[config.mk]
export PLATFORM = ihp-sg13g2
export DESIGN_NAME = packet_slot_allocator_flat
export DESIGN_NICKNAME = d
export VERILOG_FILES = /design/src/rtl/packet_slot_allocator_pkg.sv /design/src/rtl/packet_slot_allocator_if.sv /design/src/rtl/packet_slot_allocator_free_slot_finder.sv /design/src/rtl/packet_slot_allocator.sv /design/src/flat_wrapper.sv
export SDC_FILE = /design/constraint.sdc
export NUM_CORES = 1
export LEC_CHECK = 0
export ABC_AREA = 1
export BUFFER_PORTS_ARGS = -buffer_cell sg13g2_buf_2
export CAP_MARGIN = 25
export CORE_MARGIN = 35
export CORE_UTILIZATION = 45
export CTS_CLUSTER_DIAMETER = 200
export CTS_CLUSTER_SIZE = 7
export DETAILED_ROUTE_END_ITERATION = 7
export HOLD_SLACK_MARGIN = 0.03
export PLACE_DENSITY_LB_ADDON = 0.05
export SYNTH_ARGS = -nofsm -noshare
export SYNTH_HDL_FRONTEND = slang
export SYNTH_SLANG_ARGS = --single-unit
[constraint.sdc]
create_clock -name clk -period 1.9 [get_ports clk]
set_clock_uncertainty 0.2 [all_clocks]
set_input_delay 0.475 -clock clk [delete_from_list [all_inputs] [get_ports clk]]
set_output_delay 0.475 -clock clk [all_outputs]
set_load 0.05 [all_outputs]
[src/rtl/packet_slot_allocator_pkg.sv]
// Shared packet-controller types: slot index, free-count width and buffer slot count.
package packet_slot_allocator_pkg;
  localparam int SLOT_COUNT = 8;
  localparam int SLOT_IDX_W = $clog2(SLOT_COUNT);
  localparam int FREE_CNT_W = $clog2(SLOT_COUNT + 1);

  typedef logic [SLOT_IDX_W-1:0] slot_idx_t;
  typedef logic [FREE_CNT_W-1:0] free_cnt_t;
endpackage

[src/rtl/packet_slot_allocator_if.sv]
// Allocation/free bus between requesters and the slot allocator.
// double_free_err exists only when PACKET_SLOT_DOUBLE_FREE_CHECK_EN is defined.
interface packet_slot_allocator_if
  import packet_slot_allocator_pkg::*;
#(
  parameter int NUM_REQ = 4
);
  logic [NUM_REQ-1:0] alloc_req;
  logic [NUM_REQ-1:0] alloc_gnt;
  slot_idx_t          alloc_index;
  logic               free_valid;
  slot_idx_t          free_index;
  free_cnt_t          free_count;
  logic               all_busy;
  logic               all_free;
`ifdef PACKET_SLOT_DOUBLE_FREE_CHECK_EN
  logic               double_free_err;

  modport master (
    output alloc_req, free_valid, free_index,
    input  alloc_gnt, alloc_index, free_count, all_busy, all_free, double_free_err
  );
  modport slave (
    input  alloc_req, free_valid, free_index,
    output alloc_gnt, alloc_index, free_count, all_busy, all_free, double_free_err
  );
`else
  modport master (
    output alloc_req, free_valid, free_index,
    input  alloc_gnt, alloc_index, free_count, all_busy, all_free
  );
  modport slave (
    input  alloc_req, free_valid, free_index,
    output alloc_gnt, alloc_index, free_count, all_busy, all_free
  );
`endif
endinterface

[src/rtl/packet_slot_allocator_free_slot_finder.sv]
// Combinational highest-set-bit priority encoder over the free-slot bitmap.
module free_slot_finder
  import packet_slot_allocator_pkg::*;
#(
  parameter int NUM_ENTRIES = SLOT_COUNT
) (
  input  logic [NUM_ENTRIES-1:0] i_bitmap,
  output logic                   o_valid,
  output slot_idx_t              o_index
);

  always_comb begin
    o_valid = |i_bitmap;
    o_index = '0;
    for (int i = 0; i < NUM_ENTRIES; i++) begin
      if (i_bitmap[i]) o_index = slot_idx_t'(i);
    end
  end

endmodule

[src/rtl/packet_slot_allocator.sv]
// Packet-buffer slot allocator: free bitmap, round-robin grant, incremental free count.
// Optional sticky double-free detection under PACKET_SLOT_DOUBLE_FREE_CHECK_EN.
module packet_slot_allocator
  import packet_slot_allocator_pkg::*;
#(
  parameter int NUM_ENTRIES = SLOT_COUNT,
  parameter int NUM_REQ     = 4
) (
  input logic                     clk,
  input logic                     rst_n,
  packet_slot_allocator_if.slave  io_bus
);

  localparam int PTR_W = (NUM_REQ > 1) ? $clog2(NUM_REQ) : 1;

  logic [NUM_ENTRIES-1:0] r_bitmap;
  logic [NUM_ENTRIES-1:0] w_bitmap_next;
  logic [NUM_REQ-1:0]     r_gnt;
  logic [NUM_REQ-1:0]     w_gnt_next;
  logic [NUM_REQ-1:0]     w_elig;
  logic [2*NUM_REQ-1:0]   w_elig_rot;
  slot_idx_t              r_index;
  free_cnt_t              r_count;
  free_cnt_t              w_count_next;
  logic                   r_all_busy;
  logic                   r_all_free;
  logic [PTR_W-1:0]       r_ptr;
  logic [PTR_W-1:0]       w_ptr_next;
  logic [PTR_W-1:0]       w_off;
  logic [PTR_W-1:0]       w_winner;
  logic [PTR_W:0]         w_sum;
  logic [PTR_W:0]         w_sum_wrap;
  logic                   w_win;
  logic                   w_grant;
  logic                   w_sel_valid;
  slot_idx_t              w_sel_idx;
  logic                   w_real_free;

  free_slot_finder #(.NUM_ENTRIES(NUM_ENTRIES)) u_finder (
    .i_bitmap (r_bitmap),
    .o_valid  (w_sel_valid),
    .o_index  (w_sel_idx)
  );

  // A requester sitting in its grant cycle is excluded so it cannot win twice.
  assign w_elig     = io_bus.alloc_req & ~r_gnt;
  assign w_elig_rot = {w_elig, w_elig} >> r_ptr;

  always_comb begin
    w_win = 1'b0;
    w_off = '0;
    for (int k = NUM_REQ - 1; k >= 0; k--) begin
      if (w_elig_rot[k]) begin
        w_win = 1'b1;
        w_off = PTR_W'(k);
      end
    end
  end

  assign w_sum      = {1'b0, r_ptr} + {1'b0, w_off};
  assign w_sum_wrap = w_sum - (PTR_W + 1)'(NUM_REQ);
  assign w_winner   = (w_sum >= (PTR_W + 1)'(NUM_REQ)) ? w_sum_wrap[PTR_W-1:0] : w_sum[PTR_W-1:0];
  assign w_ptr_next = (w_winner == PTR_W'(NUM_REQ - 1)) ? '0 : w_winner + PTR_W'(1);
  assign w_grant    = w_win & w_sel_valid;

  always_comb begin
    w_gnt_next = '0;
    if (w_grant) w_gnt_next[w_winner] = 1'b1;
  end

  // Only a free of a currently-held slot changes the count; allocation reads the pre-edge bitmap.
  assign w_real_free = io_bus.free_valid & ~r_bitmap[io_bus.free_index];

  always_comb begin
    w_bitmap_next = r_bitmap;
    if (io_bus.free_valid) w_bitmap_next[io_bus.free_index] = 1'b1;
    if (w_grant)           w_bitmap_next[w_sel_idx]         = 1'b0;
  end

  assign w_count_next = r_count - free_cnt_t'(w_grant) + free_cnt_t'(w_real_free);

  always_ff @(posedge clk or negedge rst_n) begin
    if (!rst_n) begin
      r_bitmap   <= '1;
      r_gnt      <= '0;
      r_index    <= '0;
      r_count    <= free_cnt_t'(NUM_ENTRIES);
      r_all_busy <= 1'b0;
      r_all_free <= 1'b1;
      r_ptr      <= '0;
    end else begin
      r_bitmap   <= w_bitmap_next;
      r_gnt      <= w_gnt_next;
      r_count    <= w_count_next;
      r_all_busy <= (w_count_next == '0);
      r_all_free <= (w_count_next == free_cnt_t'(NUM_ENTRIES));
      if (w_grant) begin
        r_index <= w_sel_idx;
        r_ptr   <= w_ptr_next;
      end
    end
  end

  assign io_bus.alloc_gnt   = r_gnt;
  assign io_bus.alloc_index = r_index;
  assign io_bus.free_count  = r_count;
  assign io_bus.all_busy    = r_all_busy;
  assign io_bus.all_free    = r_all_free;

`ifdef PACKET_SLOT_DOUBLE_FREE_CHECK_EN
  logic r_double_free_err;

  always_ff @(posedge clk or negedge rst_n) begin
    if (!rst_n) begin
      r_double_free_err <= 1'b0;
    end else if (io_bus.free_valid &&
                 (r_bitmap[io_bus.free_index] || (w_grant && (io_bus.free_index == w_sel_idx)))) begin
      r_double_free_err <= 1'b1;
    end
  end

  assign io_bus.double_free_err = r_double_free_err;
`endif

endmodule

[src/flat_wrapper.sv]
// flat-port wrapper written by rule: the top's interface ports become plain ports
module packet_slot_allocator_flat import packet_slot_allocator_pkg::*;
#(
  parameter int NUM_ENTRIES = SLOT_COUNT,
  parameter int NUM_REQ     = 4
)
  (clk, rst_n, io_bus_alloc_req, io_bus_free_valid, io_bus_free_index, io_bus_alloc_gnt, io_bus_alloc_index, io_bus_free_count, io_bus_all_busy, io_bus_all_free);
  packet_slot_allocator_if #(.NUM_REQ(NUM_REQ)) io_bus_i ();
  input logic clk;
  input logic rst_n;
  input wire logic [$bits(io_bus_i.alloc_req)-1:0] io_bus_alloc_req;
  input wire logic [$bits(io_bus_i.free_valid)-1:0] io_bus_free_valid;
  input wire logic [$bits(io_bus_i.free_index)-1:0] io_bus_free_index;
  output wire logic [$bits(io_bus_i.alloc_gnt)-1:0] io_bus_alloc_gnt;
  output wire logic [$bits(io_bus_i.alloc_index)-1:0] io_bus_alloc_index;
  output wire logic [$bits(io_bus_i.free_count)-1:0] io_bus_free_count;
  output wire logic [$bits(io_bus_i.all_busy)-1:0] io_bus_all_busy;
  output wire logic [$bits(io_bus_i.all_free)-1:0] io_bus_all_free;
  assign io_bus_i.alloc_req = io_bus_alloc_req;
  assign io_bus_i.free_valid = io_bus_free_valid;
  assign io_bus_i.free_index = io_bus_free_index;
  assign io_bus_alloc_gnt = io_bus_i.alloc_gnt;
  assign io_bus_alloc_index = io_bus_i.alloc_index;
  assign io_bus_free_count = io_bus_i.free_count;
  assign io_bus_all_busy = io_bus_i.all_busy;
  assign io_bus_all_free = io_bus_i.all_free;
  packet_slot_allocator #(.NUM_ENTRIES(NUM_ENTRIES), .NUM_REQ(NUM_REQ)) u_core (.clk(clk), .rst_n(rst_n), .io_bus(io_bus_i));
endmodule
* Word-level counts from Yosys, hierarchy flattened
Index checks and enable logic that the tools add are counted.
** Storage, ports and cells
- Memories kept :: 0
- Input bits :: 10
- Logic and storage cells :: 63
- Bits in latches :: 0
- Output and inout port bits :: 13
- Bits in read-only memories :: 0
- Flip-flop bits (word level) :: 23
- Memory bits (writable) :: 0
** Operators by class
- Divide/modulo/power cells :: 0
- Magnitude comparators :: 7
- Add/subtract/negate cells :: 5
- Equality and inequality tests :: 2
- Bitwise gates (word level) :: 8
- Shifts and indexed selects :: 1
- Muxes and demuxes :: 28
- Multiply operators :: 0
- Reductions and logical operators :: 5
** Operators with widths (number)
- two-way mux 3 bit :: 6
- two-way mux 8 bit :: 2
- two-way mux 2 bit :: 6
- two-way mux 1 bit :: 9
- bitwise AND 8 bit :: 1
- < comparator 3 x 4 -> 1 bit (second input constant) :: 2
- inverter 8 bit :: 1
- OR 8 bit :: 1
- OR reduction 8 bit :: 1
- right shift 8 x 2 -> 4 bit :: 1
- demux 1 bit (select 3 bit) :: 2
- >= comparator 3 x 1 -> 1 bit (second input constant) :: 2
- adder 4 x 1 -> 4 bit :: 1
- bitwise AND 4 bit :: 1
- equality test 4 bit (second input constant) :: 1
- logical NOT 4 bit :: 1
- two-way mux 4 bit :: 1
- inverter 4 bit :: 1
- subtractor 4 x 1 -> 4 bit :: 1
- adder 2 x 2 -> 3 bit :: 1
- binary-select mux 1 bit (select 3 bit) :: 1
- >= comparator 3 bit (second input constant) :: 1
- logical AND 1 bit :: 3
- < comparator 2 x 3 -> 1 bit (second input constant) :: 1
- 7 further kinds :: 8

* Longest topological paths before layout
Gate-level depths: netlist of run 1.
- Depth after elaboration :: 15
- Gate-level depth with buffers :: 16
- Gate-level depth less buffers :: 16

* Modules after synthesis
Synthesis of run 1 repeated with hierarchy kept, for this count alone.
** Second synthesis, totals
- Cells, all modules :: 204
- Area total of the unflattened synthesis :: 2647.2 sq um
** By module, submodules not included
- packet_slot_allocator :: cells an instance 185, instances 1, seq. area each 1126.7 sq um, area each 2478.5 sq um
- free_slot_finder :: cells an instance 19, instances 1, seq. area each 0.0 sq um, area each 168.7 sq um

* Worst setup path before layout of run 1
OpenSTA, ideal clock, no wires.
- Kind :: in2reg
- From :: input port io_bus_alloc_req[3]
- To :: register u_core.r_all_free (netlist: u_core.io_bus.all_free)
- Cell stages on the path :: 13
- Arrival :: 1.428 ns
- Required time :: 1.581 ns
- Path slack :: 0.154 ns
- Library setup time :: 0.119 ns
- Path buffers :: 0
- Cell sequence :: nand3_1 -> nand3_1 -> nand2_2 -> nand2_2 -> inv_2 -> nand2_2 -> nand3_1 -> nand2_2 -> nand2_2 -> xor2_1 -> nor2_2 -> nor2b_2 -> nand2_2
** On the way
- Word-level cells in the longest chain between the ends :: 10
** RTL lines
- start: declaration :: line flat_wrapper.sv:11 : input wire logic [$bits(io_bus_i.alloc_req)-1:0] io_bus_alloc_req;
- bitwise AND 4 bit * :: line packet_slot_allocator.sv:46 : assign w_elig = io_bus.alloc_req & ~r_gnt;
- right shift 8 x 2 -> 4 bit * :: line packet_slot_allocator.sv:47 : assign w_elig_rot = {w_elig, w_elig} >> r_ptr;
- two-way mux 1 bit (3 in a row) :: line packet_slot_allocator.sv:53 : if (w_elig_rot[k]) begin
- two-way mux 1 bit * :: line packet_slot_allocator.sv:53
- bitwise AND 1 bit * :: line packet_slot_allocator.sv:64 : assign w_grant = w_win & w_sel_valid;
- subtractor 4 x 1 -> 4 bit * :: line packet_slot_allocator.sv:80 : assign w_count_next = r_count - free_cnt_t'(w_grant) + free_cnt_t'(w_real_free);
- adder 4 x 1 -> 4 bit * :: line packet_slot_allocator.sv:80
- via u_core.w_count_next[1] :: line packet_slot_allocator.sv:24 : free_cnt_t w_count_next;
- equality test 4 bit * :: line packet_slot_allocator.sv:96 : r_all_free <= (w_count_next == free_cnt_t'(NUM_ENTRIES));
- end signal: assignment :: line packet_slot_allocator.sv:96
- end: declaration :: line packet_slot_allocator.sv:26 : logic r_all_free;
Mark *: on every way through the listed nets, which the timed path passes. The rest lies on a longest branch.
A chain may end at the register's enable or synchronous reset.

* Worst setup path in the final report of run 1
- From :: register u_core.r_ptr[0]
- To :: register u_core.r_all_free (netlist: u_core.io_bus.all_free)
** On the way
- Word-level cells in the longest chain between the ends :: 9
** RTL lines
- start: declaration :: line packet_slot_allocator.sv:27 : logic [PTR_W-1:0] r_ptr;
- start signal: assignment :: line packet_slot_allocator.sv:99 : r_ptr <= w_ptr_next;
- right shift 8 x 2 -> 4 bit * :: line packet_slot_allocator.sv:47
- two-way mux 1 bit (3 in a row) :: line packet_slot_allocator.sv:53
- two-way mux 1 bit * :: line packet_slot_allocator.sv:53
- bitwise AND 1 bit * :: line packet_slot_allocator.sv:64
- subtractor 4 x 1 -> 4 bit * :: line packet_slot_allocator.sv:80
- adder 4 x 1 -> 4 bit * :: line packet_slot_allocator.sv:80
- via u_core.w_count_next[1] :: line packet_slot_allocator.sv:24
- equality test 4 bit * :: line packet_slot_allocator.sv:96
Marked as above.

==> results.py, run 1 <==
metrics = {
    "outcome": {
        "run_status": "finished, final reports clean",
    },
    "pwr": {
        "cellPowerDensity_nw_per_um2": 916,
        "power.static_leakage_nw": 167,
        "peakVddDrop_uv": 16200,
        "fin_total_pwr_mw": 2.74,
    },
    "critical_path": {
        "crit_path_cell_trace": "nand3_1 > nand3_1 > nand2_2 > nand2_2 > inv_2 > nand2_2 > nand3_1 > buf_4 > nand2_2 > nand2_2 > xor2_1 > nor2_2 > nor2b_2 > nand2_2",
        "worstReg2RegStart": "u_core.r_ptr[0]",
        "crit_start": "u_core.r_ptr[0]",
        "crit_end": "u_core.io_bus.all_free",
        "max_stage_delay_ns": 0.31,
        "cp_common_cell": "nand2_2",
        "cp_data_arrival_time_ns": 1.61,
        "crit_required_ns": 1.78,
        "path_max_fanout": 7,
        "cp_slowest_cell": "dfrbpq_1",
        "timing.setup.critical_path_class": "reg -> reg",
        "endpoint_kind": "flop",
        "capturing_point_of_the_worst_reg2reg_path": "u_core.io_bus.all_free",
        "ff2ff_path_depth": 14,
        "rrSetupSlack_ns": 0.16,
        "cp-start-kind": "flop",
    },
    "sta": {
        "hold_violations": 0,
        "worstMarginPinSlew_ns": 0.222,
        "max_slew_margin": 0.911,
        "min_period_over_period": 0.914,
        "final-max-slew-violation-count": 0,
        "rsz0062_at_grt": "no",
        "period_minus_ws_final_ns": 1.74,
        "fanout_violations": 0,
        "report.final.setup_viol": 0,
        "maxClockFrequency_ghz": 0.576,
    },
    "place": {
        "io_buffers": 22,
        "post-dp-hpwl_mm": 4.16,
        "postPlaceCellArea_um2": 2910,
        "routabilityCongestion": 0.515,
    },
    "clock_tree": {
        "cts.path.max_buffers": 2,
        "cts-buffers-inserted": 5,
        "path_clk_slew_ns": 0.04,
        "postCtsHoldBufs": 0,
        "cts-htree-levels": 2,
        "cts_resized": 0,
        "sink_count_of_the_clock_tree": 23,
        "worstSkewPairLatency_ns": 0.19,
        "cts_tree": "done",
        "cts_setup_buffers": 0,
        "cts-root-buf": "buf_4",
    },
    "synthesis": {
        "syn_avg_cell_area_um2": 13.1,
        "ys_seq_elements": 23,
        "synth_top_area_frac": 0.425,
        "synthDominantAreaCellType": "dfrbpq_1",
        "synth-warning-count": 1,
        "synth_cells": 202,
        "synth_nets": 212,
        "netlist_top_cells_area": "dfrbpq_1, nand2_1, nand3_1, inv_1, o21ai_1",
        "syn_area_um2": 2650,
        "synth_sequential_area_ratio": 0.425,
        "netlist-cell-type-count": 24,
        "top_flip_flop_cell_by_instance_count_after_synthesis": "dfrbpq_1",
    },
    "layout": {
        "layout-drive-gt1-share": 0.210,
        "area.sequential_um2": 1130,
        "antenna_cells": 0,
        "multi_input_logic_area_um2": 1290,
        "finish.instance_area_um2": 2990,
        "finalNetCount": 249,
        "layout_commonest_cell": "nand2_1",
        "area.growth.synth_to_final_pct": 12.7,
        "filler_cell_count": 339,
        "most-common-layout-cells": "nand2_1, inv_1, nand3_1",
    },
    "floorplan": {
        "die_area_um2": 21500,
        "num_tap_cells": 0,
        "num_rows": 19,
        "pin_count": 23,
        "coreArea_um2": 5480,
        "start_util": 0.483,
        "width_of_the_die_um": 147,
        "die_h_um": 147,
    },
    "job": {
        "maxCapViolations": 0,
    },
    "detailed_routing": {
        "route.vias.total": 1378,
        "route.metal4.wl_um": 125,
        "detail_route.drc_violations": 0,
        "routed_len_inst_um": 20.8,
        "wl_metal2_mm": 2.36,
        "detail-route-antenna-nets": 0,
        "routed_wirelength_mm": 4.95,
        "drt_iter0_markers": 124,
        "maxUsedRoutingLayer": "Metal4",
        "wl_metal3_mm": 2.47,
        "drt-pass1-iter-count": 4,
        "vias_per_cell": 5.79,
    },
    "global_route": {
        "residual_overflow_from_global_routing": 0,
        "grt_start_max_net_pins": 9,
        "number_of_global_route_vias_before_repair": 1358,
        "global_route_wire_length_before_repair_mm": 7.80,
        "number_of_antenna_violations_at_the_first_check_in_global_routing": 0,
        "grt.total_usage": 0.0315,
    },
    "hold_path": {
        "hold_class": "reg -> reg",
    },
}
-- metal layers --
metal   global-route usage  up-vias
Metal5                   0        -
Metal4                   0        0
Metal3              0.0603       33
Metal2              0.0660      610
Metal1                   -      735
-- through the flow --
step	utilization	instances	setup slack, ns	hold WS (ns)	setup TNS, ns
final	0.545	238	0.164	0.0920	0
after global routing	0.545	238	0.0152	0.121	0
after CTS	0.545	238	0.180	0.0971	0
after detailed placement	0.531	232	-0.00563	0.0838	-0.00563
after global placement	0.531	232	0.0115	0.0778	0
after floorplan	-	202	0.154	0.0700	0
-- worst max-delay path: cells and delay by family (launching register included) --
| family | cells | cell delay, ns |
|---|---|---|
| xor+xnor | 1 | 0.13 |
| flops | 1 | 0.31 |
| simple gates | 11 | 0.87 |
| buf+inv | 2 | 0.13 |
-- cell type report --
type | instances | share of cell area
clock buffer | 5 | 0.0243
clock inverter | 1 | 0.00182
inverter | 36 | 0.0723
multi-input combinational | 142 | 0.433
sequential | 23 | 0.377
timing repair buffer | 31 | 0.0917
-- flip-flops by register name, summed over array words and instances, names as in the netlist --
signal                     flops
u_core.io_bus.alloc_gnt        4
u_core.r_ptr                   2
u_core.io_bus.alloc_index      3
u_core.r_bitmap                8
u_core.io_bus.free_count       4
u_core.io_bus.all_busy         1
u_core.io_bus.all_free         1
-- logic make-up after synthesis --
| kind of cell | after synthesis | synth area share |
|---|---|---|
| AO/OA/AOI/OAI | 25 | 0.0904 |
| AND/OR/NAND/NOR | 109 | 0.353 |
| XOR/XNOR | 8 | 0.0438 |
| buffers and inverters | 37 | 0.0870 |
| flip-flops | 23 | 0.425 |
-- synthesized netlist by cell type (2+ instances only) --
library cell and instances:
xor2_1 2, a21o_1 2, nand2_1 38, inv_1 33, nand3_1 28, nor2b_2 2, nor2b_1 3, nor2_1 16
nand2_2 13, o21ai_1 16, dfrbpq_1 23, xnor2_1 6, a22oi_1 3, nand2b_1 2, nor2_2 2, nor3_1 2
a21oi_1 4
-- report_power, final --
group | switching, mW | total [mW] | internal [mW]
clock network | 0.101 | 0.200 | 0.0985
logic | 0.925 | 1.47 | 0.544
registers | 0.114 | 1.07 | 0.953
total | 1.14 | 2.74 | 1.60
-- worst min-delay path by stage --
stage	from	to	slack [ns]	depth (start not counted)
finish	u_core.io_bus.alloc_index[2]	u_core.io_bus.alloc_index[2]	0.09	2
detailed placement	u_core.io_bus.alloc_index[2]	u_core.io_bus.alloc_index[2]	0.08	2
floorplan	u_core.r_bitmap[1]	u_core.r_bitmap[1]	0.07	2
global placement	u_core.io_bus.alloc_index[0]	u_core.io_bus.alloc_index[0]	0.08	2
CTS	u_core.io_bus.alloc_index[2]	u_core.io_bus.alloc_index[2]	0.1	2
global route	u_core.io_bus.alloc_index[1]	u_core.io_bus.alloc_index[1]	0.12	2
Note: power is estimated with default switching activity, not from simulation.
==> inputs of run 2 (changes only) <==
--- a/config.mk
+++ b/config.mk
@@ -6,14 +6,13 @@
 export NUM_CORES = 1
 export LEC_CHECK = 0
 export ABC_AREA = 1
-export BUFFER_PORTS_ARGS = -buffer_cell sg13g2_buf_2
+export BUFFER_PORTS_ARGS = -buffer_cell sg13g2_buf_4
 export CAP_MARGIN = 25
 export CORE_MARGIN = 35
 export CORE_UTILIZATION = 45
 export CTS_CLUSTER_DIAMETER = 200
 export CTS_CLUSTER_SIZE = 7
 export DETAILED_ROUTE_END_ITERATION = 7
-export HOLD_SLACK_MARGIN = 0.03
 export PLACE_DENSITY_LB_ADDON = 0.05
 export SYNTH_ARGS = -nofsm -noshare
 export SYNTH_HDL_FRONTEND = slang
==> results.py, run 2 (synthesized netlist as in run 1, its figures left out) <==
metrics = {
    "outcome": {
        "run_status": "finished, final reports clean",
    },
    "clock_tree": {
        "cts.path.max_buffers": 2,
        "sink_count_of_the_clock_tree": 23,
        "cts-root-buf": "buf_4",
        "worstSkewPairLatency_ns": 0.19,
        "cts_setup_buffers": 0,
        "path_clk_slew_ns": 0.05,
        "postCtsHoldBufs": 0,
        "cts-buffers-inserted": 5,
        "cts-htree-levels": 2,
        "cts_resized": 0,
        "cts_tree": "done",
    },
    "place": {
        "io_buffers": 22,
        "post-dp-hpwl_mm": 4.12,
        "cells_after_dpl": 233,
        "routabilityCongestion": 0.507,
    },
    "floorplan": {
        "die_area_um2": 21500,
        "num_rows": 19,
        "pin_count": 23,
        "start_util": 0.483,
        "num_tap_cells": 0,
        "die_h_um": 147,
        "width_of_the_die_um": 147,
        "coreArea_um2": 5480,
    },
    "pwr": {
        "peakVddDrop_uv": 6210,
        "power.static_leakage_nw": 161,
        "power_frac_comb": 0.543,
        "switchingPower_mw": 1.14,
        "cellPowerDensity_nw_per_um2": 894,
        "p_int_mw": 1.65,
        "power_frac_seq": 0.384,
        "power_frac_clock": 0.073,
        "power.switching_fraction": 0.408,
    },
    "global_route": {
        "number_of_global_route_vias_before_repair": 1371,
        "global_route_wire_length_before_repair_mm": 7.86,
        "grt.total_usage": 0.0318,
        "residual_overflow_from_global_routing": 0,
        "grt_start_max_net_pins": 9,
        "number_of_antenna_violations_at_the_first_check_in_global_routing": 0,
    },
    "detailed_routing": {
        "detail-route-antenna-nets": 0,
        "vias_per_cell": 5.52,
        "drt-pass1-iter-count": 4,
        "drt_iter0_markers": 91,
        "detail_route.drc_violations": 0,
        "routed_wirelength_mm": 4.87,
        "routed_len_inst_um": 20.4,
        "route.vias.total": 1320,
    },
    "critical_path": {
        "endpoint_kind": "flop",
        "cp-start-kind": "primary input",
        "timing.setup.critical_path_class": "in -> reg",
        "cp_data_arrival_time_ns": 1.57,
        "path_max_fanout": 4,
        "crit_required_ns": 1.78,
    },
    "sta": {
        "worstMarginPinSlew_ns": 0.202,
        "final-max-slew-violation-count": 0,
        "fanout_violations": 0,
        "min_period_over_period": 0.890,
        "fin_setup_tns_ns": 0,
        "rsz0062_at_grt": "no",
        "hold_violations": 0,
        "max_slew_margin": 0.919,
        "maxClockFrequency_ghz": 0.591,
        "report.final.setup_viol": 0,
        "period_minus_ws_final_ns": 1.69,
    },
    "layout": {
        "most-common-layout-cells": "nand2_1, inv_1, nand3_1, buf_4, dfrbpq_1",
        "antenna_cells": 0,
        "fin_util": 0.568,
        "layout-drive-gt1-share": 0.209,
        "layout_commonest_cell": "nand2_1",
        "finish.cell_count_without_fillers": 239,
        "area.growth.synth_to_final_pct": 17.5,
        "finalNetCount": 250,
        "largest_register": "u_core.r_bitmap",
        "largest_reg_flops": 8,
    },
    "hold_path": {
        "hold_class": "reg -> reg",
    },
    "job": {
        "maxCapViolations": 0,
    },
}
==> run 2: cell count changes in the layout (fill, tap and decap cells not counted) <==
cell   previous run  this run
buf_2            23         1
buf_4             6        28
buf_1             7         8
==> run 2: worst paths after layout <==
path / startpoint / end / slack [ns] / depth (start not counted)
worst max-delay path: io_bus_alloc_req[0] / u_core.io_bus.all_free / 0.21 / 15
worst min-delay path: u_core.io_bus.alloc_index[0] / u_core.io_bus.alloc_index[0] / 0.10 / 2
worst max register to register: u_core.r_ptr[0] / u_core.io_bus.all_free / 0.21 / 14
worst min register to register: u_core.io_bus.alloc_index[0] / u_core.io_bus.alloc_index[0] / 0.10 / 2
max in group asynchronous: rst_n / u_core.io_bus.alloc_gnt[0] / 0.95 / 2
min in group asynchronous: rst_n / u_core.io_bus.all_free / 0.30 / 1
==> run 2: stage by stage <==
stage,worst slack (ns),power (mW),area (um^2),hold slack [ns]
6_report,0.209,2.78,3110,0.101
5_1_grt,0.0544,3.00,3110,0.127
4_1_cts,0.190,2.81,3110,0.104
3_5_place_dp,0.00103,2.60,3040,0.0910
3_3_place_gp,0.0197,2.58,3040,0.0812
2_1_floorplan,0.154,2.19,2650,0.0700
==> run 2: cell type report <==
cell class | count | area (um^2)
Inverter | 36 | 216
Fill cell | 333 | 2370
Clock buffer | 5 | 72.6
Multi-Input combinational cell | 142 | 1290
Timing Repair Buffer | 32 | 401
Clock inverter | 1 | 5.44
Sequential cell | 23 | 1130
==> run 2: metal layers <==
metal | global-route usage | wire (um) | up-vias
Metal3 | 0.0572 | 2350 | 12
Metal5 | 0 | 0 | -
Metal1 | - | - | 739
Metal4 | 0 | 40 | 0
Metal2 | 0.0715 | 2480 | 569
==> run 2: power by group through the flow <==
stage | sequential (mW) | combinational (mW) | clock, mW
after floorplan | 1.19 | 0.996 | 0
after global placement | 1.07 | 1.51 | 0
after detailed placement | 1.08 | 1.52 | 0
after CTS | 1.07 | 1.53 | 0.212
after global routing | 1.09 | 1.68 | 0.230
final | 1.07 | 1.51 | 0.203
==> run 2: critical path, cell delays in order <==
cell,delay [ns]
buf_4,0.07
nand3_1,0.14
nand3_1,0.08
nand2_2,0.06
nand2_2,0.05
inv_2,0.03
nand2_2,0.03
nand3_1,0.07
buf_4,0.10
nand2_2,0.04
nand2_2,0.06
xor2_1,0.12
nor2_2,0.08
nor2b_2,0.12
nand2_2,0.04
==> inputs of run 3 (changes only) <==
--- a/config.mk
+++ b/config.mk
@@ -9,8 +9,7 @@
 export BUFFER_PORTS_ARGS = -buffer_cell sg13g2_buf_4
 export CAP_MARGIN = 25
 export CORE_MARGIN = 35
-export CORE_UTILIZATION = 45
-export CTS_CLUSTER_DIAMETER = 200
+export CORE_UTILIZATION = 57
 export CTS_CLUSTER_SIZE = 7
 export DETAILED_ROUTE_END_ITERATION = 7
 export PLACE_DENSITY_LB_ADDON = 0.05
==> results.py, run 3 (synthesized netlist as in run 1, its figures left out) <==
metrics = {
    "outcome": {
        "run_status": "finished, final reports clean",
    },
    "place": {
        "cells_after_dpl": 233,
        "routabilityCongestion": 0.508,
        "io_buffers": 22,
        "post-dp-hpwl_mm": 4.18,
        "postPlaceCellArea_um2": 3040,
        "preCtsSetupSlack_ns": -0.00324,
    },
    "floorplan": {
        "num_rows": 17,
        "die_area_um2": 19100,
        "num_tap_cells": 0,
        "coreArea_um2": 4350,
        "die_h_um": 138,
        "pin_count": 23,
        "start_util": 0.609,
        "width_of_the_die_um": 138,
    },
    "layout": {
        "antenna_cells": 0,
        "area.sequential_um2": 1130,
        "largest_register": "u_core.r_bitmap",
        "most-common-layout-cells": "nand2_1, inv_1, nand3_1",
        "finish.cell_count_without_fillers": 239,
        "largest_reg_flops": 8,
        "multi_input_logic_area_um2": 1290,
        "finish.instance_area_um2": 3090,
        "finalNetCount": 250,
        "layout_commonest_cell": "nand2_1",
        "filler_cell_count": 221,
        "layout-drive-gt1-share": 0.213,
        "area.growth.synth_to_final_pct": 16.6,
    },
    "sta": {
        "fin_ws_ns": 0.198,
        "final-max-slew-violation-count": 0,
        "rsz0062_at_grt": "no",
        "fanout_violations": 0,
        "worstMarginPinSlew_ns": 0.180,
        "max_slew_margin": 0.928,
        "maxClockFrequency_ghz": 0.588,
        "hold_violations": 0,
        "min_period_over_period": 0.896,
        "period_minus_ws_final_ns": 1.70,
        "report.final.setup_viol": 0,
    },
    "critical_path": {
        "cp-start-kind": "primary input",
        "path_max_fanout": 4,
        "timing.setup.critical_path_class": "in -> reg",
        "endpoint_kind": "flop",
        "ff2ff_path_depth": 14,
        "crit_required_ns": 1.79,
        "cp_data_arrival_time_ns": 1.59,
    },
    "pwr": {
        "power_frac_clock": 0.057,
        "power.switching_fraction": 0.419,
        "p_int_mw": 1.60,
        "peakVddDrop_uv": 8780,
        "cellPowerDensity_nw_per_um2": 890,
        "fin_total_pwr_mw": 2.75,
        "power.static_leakage_nw": 96.7,
        "power_frac_seq": 0.389,
        "switchingPower_mw": 1.15,
        "power_frac_comb": 0.554,
    },
    "clock_tree": {
        "cts.path.max_buffers": 2,
        "cts-htree-levels": 2,
        "cts_tree": "done",
        "cts-root-buf": "buf_2",
        "cts_resized": 0,
        "postCtsHoldBufs": 0,
        "worstSkewPairLatency_ns": 0.20,
        "sink_count_of_the_clock_tree": 23,
        "cts-buffers-inserted": 5,
        "path_clk_slew_ns": 0.07,
        "cts_setup_buffers": 0,
    },
    "detailed_routing": {
        "wl_metal3_mm": 2.31,
        "routed_len_inst_um": 20.7,
        "detail-route-antenna-nets": 0,
        "vias_per_cell": 5.71,
        "route.vias.total": 1364,
        "drt_iter0_markers": 44,
        "wl_metal2_mm": 2.54,
        "routed_wirelength_mm": 4.95,
        "detail_route.drc_violations": 0,
        "drt-pass1-iter-count": 4,
        "route.metal4.wl_um": 101,
    },
    "global_route": {
        "global_route_wire_length_before_repair_mm": 7.94,
        "grt_start_max_net_pins": 9,
        "number_of_antenna_violations_at_the_first_check_in_global_routing": 0,
        "number_of_global_route_vias_before_repair": 1334,
        "grt.total_usage": 0.0356,
        "residual_overflow_from_global_routing": 0,
    },
    "hold_path": {
        "worstHoldPathCells": 2,
        "hold_class": "reg -> reg",
    },
    "job": {
        "maxCapViolations": 0,
    },
}
## run 3: cell types whose count changed in the layout (fill, tap and decap cells not counted)
cell | before | now
dfrbpq_1 | 23 | 22
buf_2 | 1 | 6
buf_4 | 28 | 23
dfrbpq_2 | 0 | 1
## run 3: cell type report
class / instances / area share
clock inverters: 1 / 0.00176
inverters: 36 / 0.0699
flip-flops and latches: 23 / 0.365
multi-input cells: 142 / 0.418
clock buffers: 5 / 0.0147
repair buffers: 32 / 0.130
## run 3: per-stage QoR
stage / utilization / hold slack (ns) / TNS [ns]
global placement: 0.698 / 0.0808 / 0
CTS: 0.710 / 0.109 / 0
finish: 0.710 / 0.108 / 0
global route: 0.710 / 0.141 / 0
detailed placement: 0.698 / 0.0868 / -0.00324
floorplan: - / 0.0700 / 0
## run 3: final timing paths
check | startpoint | endpoint | slack [ns]
setup / recovery | io_bus_alloc_req[3] | u_core.io_bus.all_free | 0.20
hold / removal | u_core.io_bus.alloc_index[2] | u_core.io_bus.alloc_index[2] | 0.11
setup reg to reg | u_core.r_ptr[0] | u_core.io_bus.all_free | 0.25
hold reg to reg | u_core.io_bus.alloc_index[2] | u_core.io_bus.alloc_index[2] | 0.11
max in group asynchronous | rst_n | u_core.io_bus.alloc_gnt[1] | 0.83
min in group asynchronous | rst_n | u_core.r_bitmap[5] | 0.29
## run 3: power groups by stage
stage                     sequential, mW  combinational [mW]  clock, mW
after floorplan                     1.19               0.996          0
after global placement              1.07                1.47          0
after detailed placement            1.08                1.53          0
after CTS                           1.07                1.53      0.159
after global routing                1.09                1.68      0.178
final                               1.07                1.52      0.157
## run 3: critical path, cell delays in order
cell     delay, ns
buf_4         0.07
nand3_1       0.14
nand3_1       0.09
nand2_2       0.07
nand2_2       0.06
inv_2         0.03
nand2_2       0.03
nand3_1       0.07
buf_4         0.10
nand2_2       0.04
nand2_2       0.06
xor2_1        0.13
nor2_2        0.07
nor2b_2       0.12
nand2_2       0.04
## run 3: per-layer routing
| metal | track usage | vias to the layer above | part of all wire |
|---|---|---|---|
| Metal3 | 0.0621 | 28 | 0.47 |
| Metal2 | 0.0824 | 605 | 0.51 |
| Metal5 | 0 | - | 0 |
| Metal4 | 0 | 0 | 0.020 |
| Metal1 | - | 731 | - |
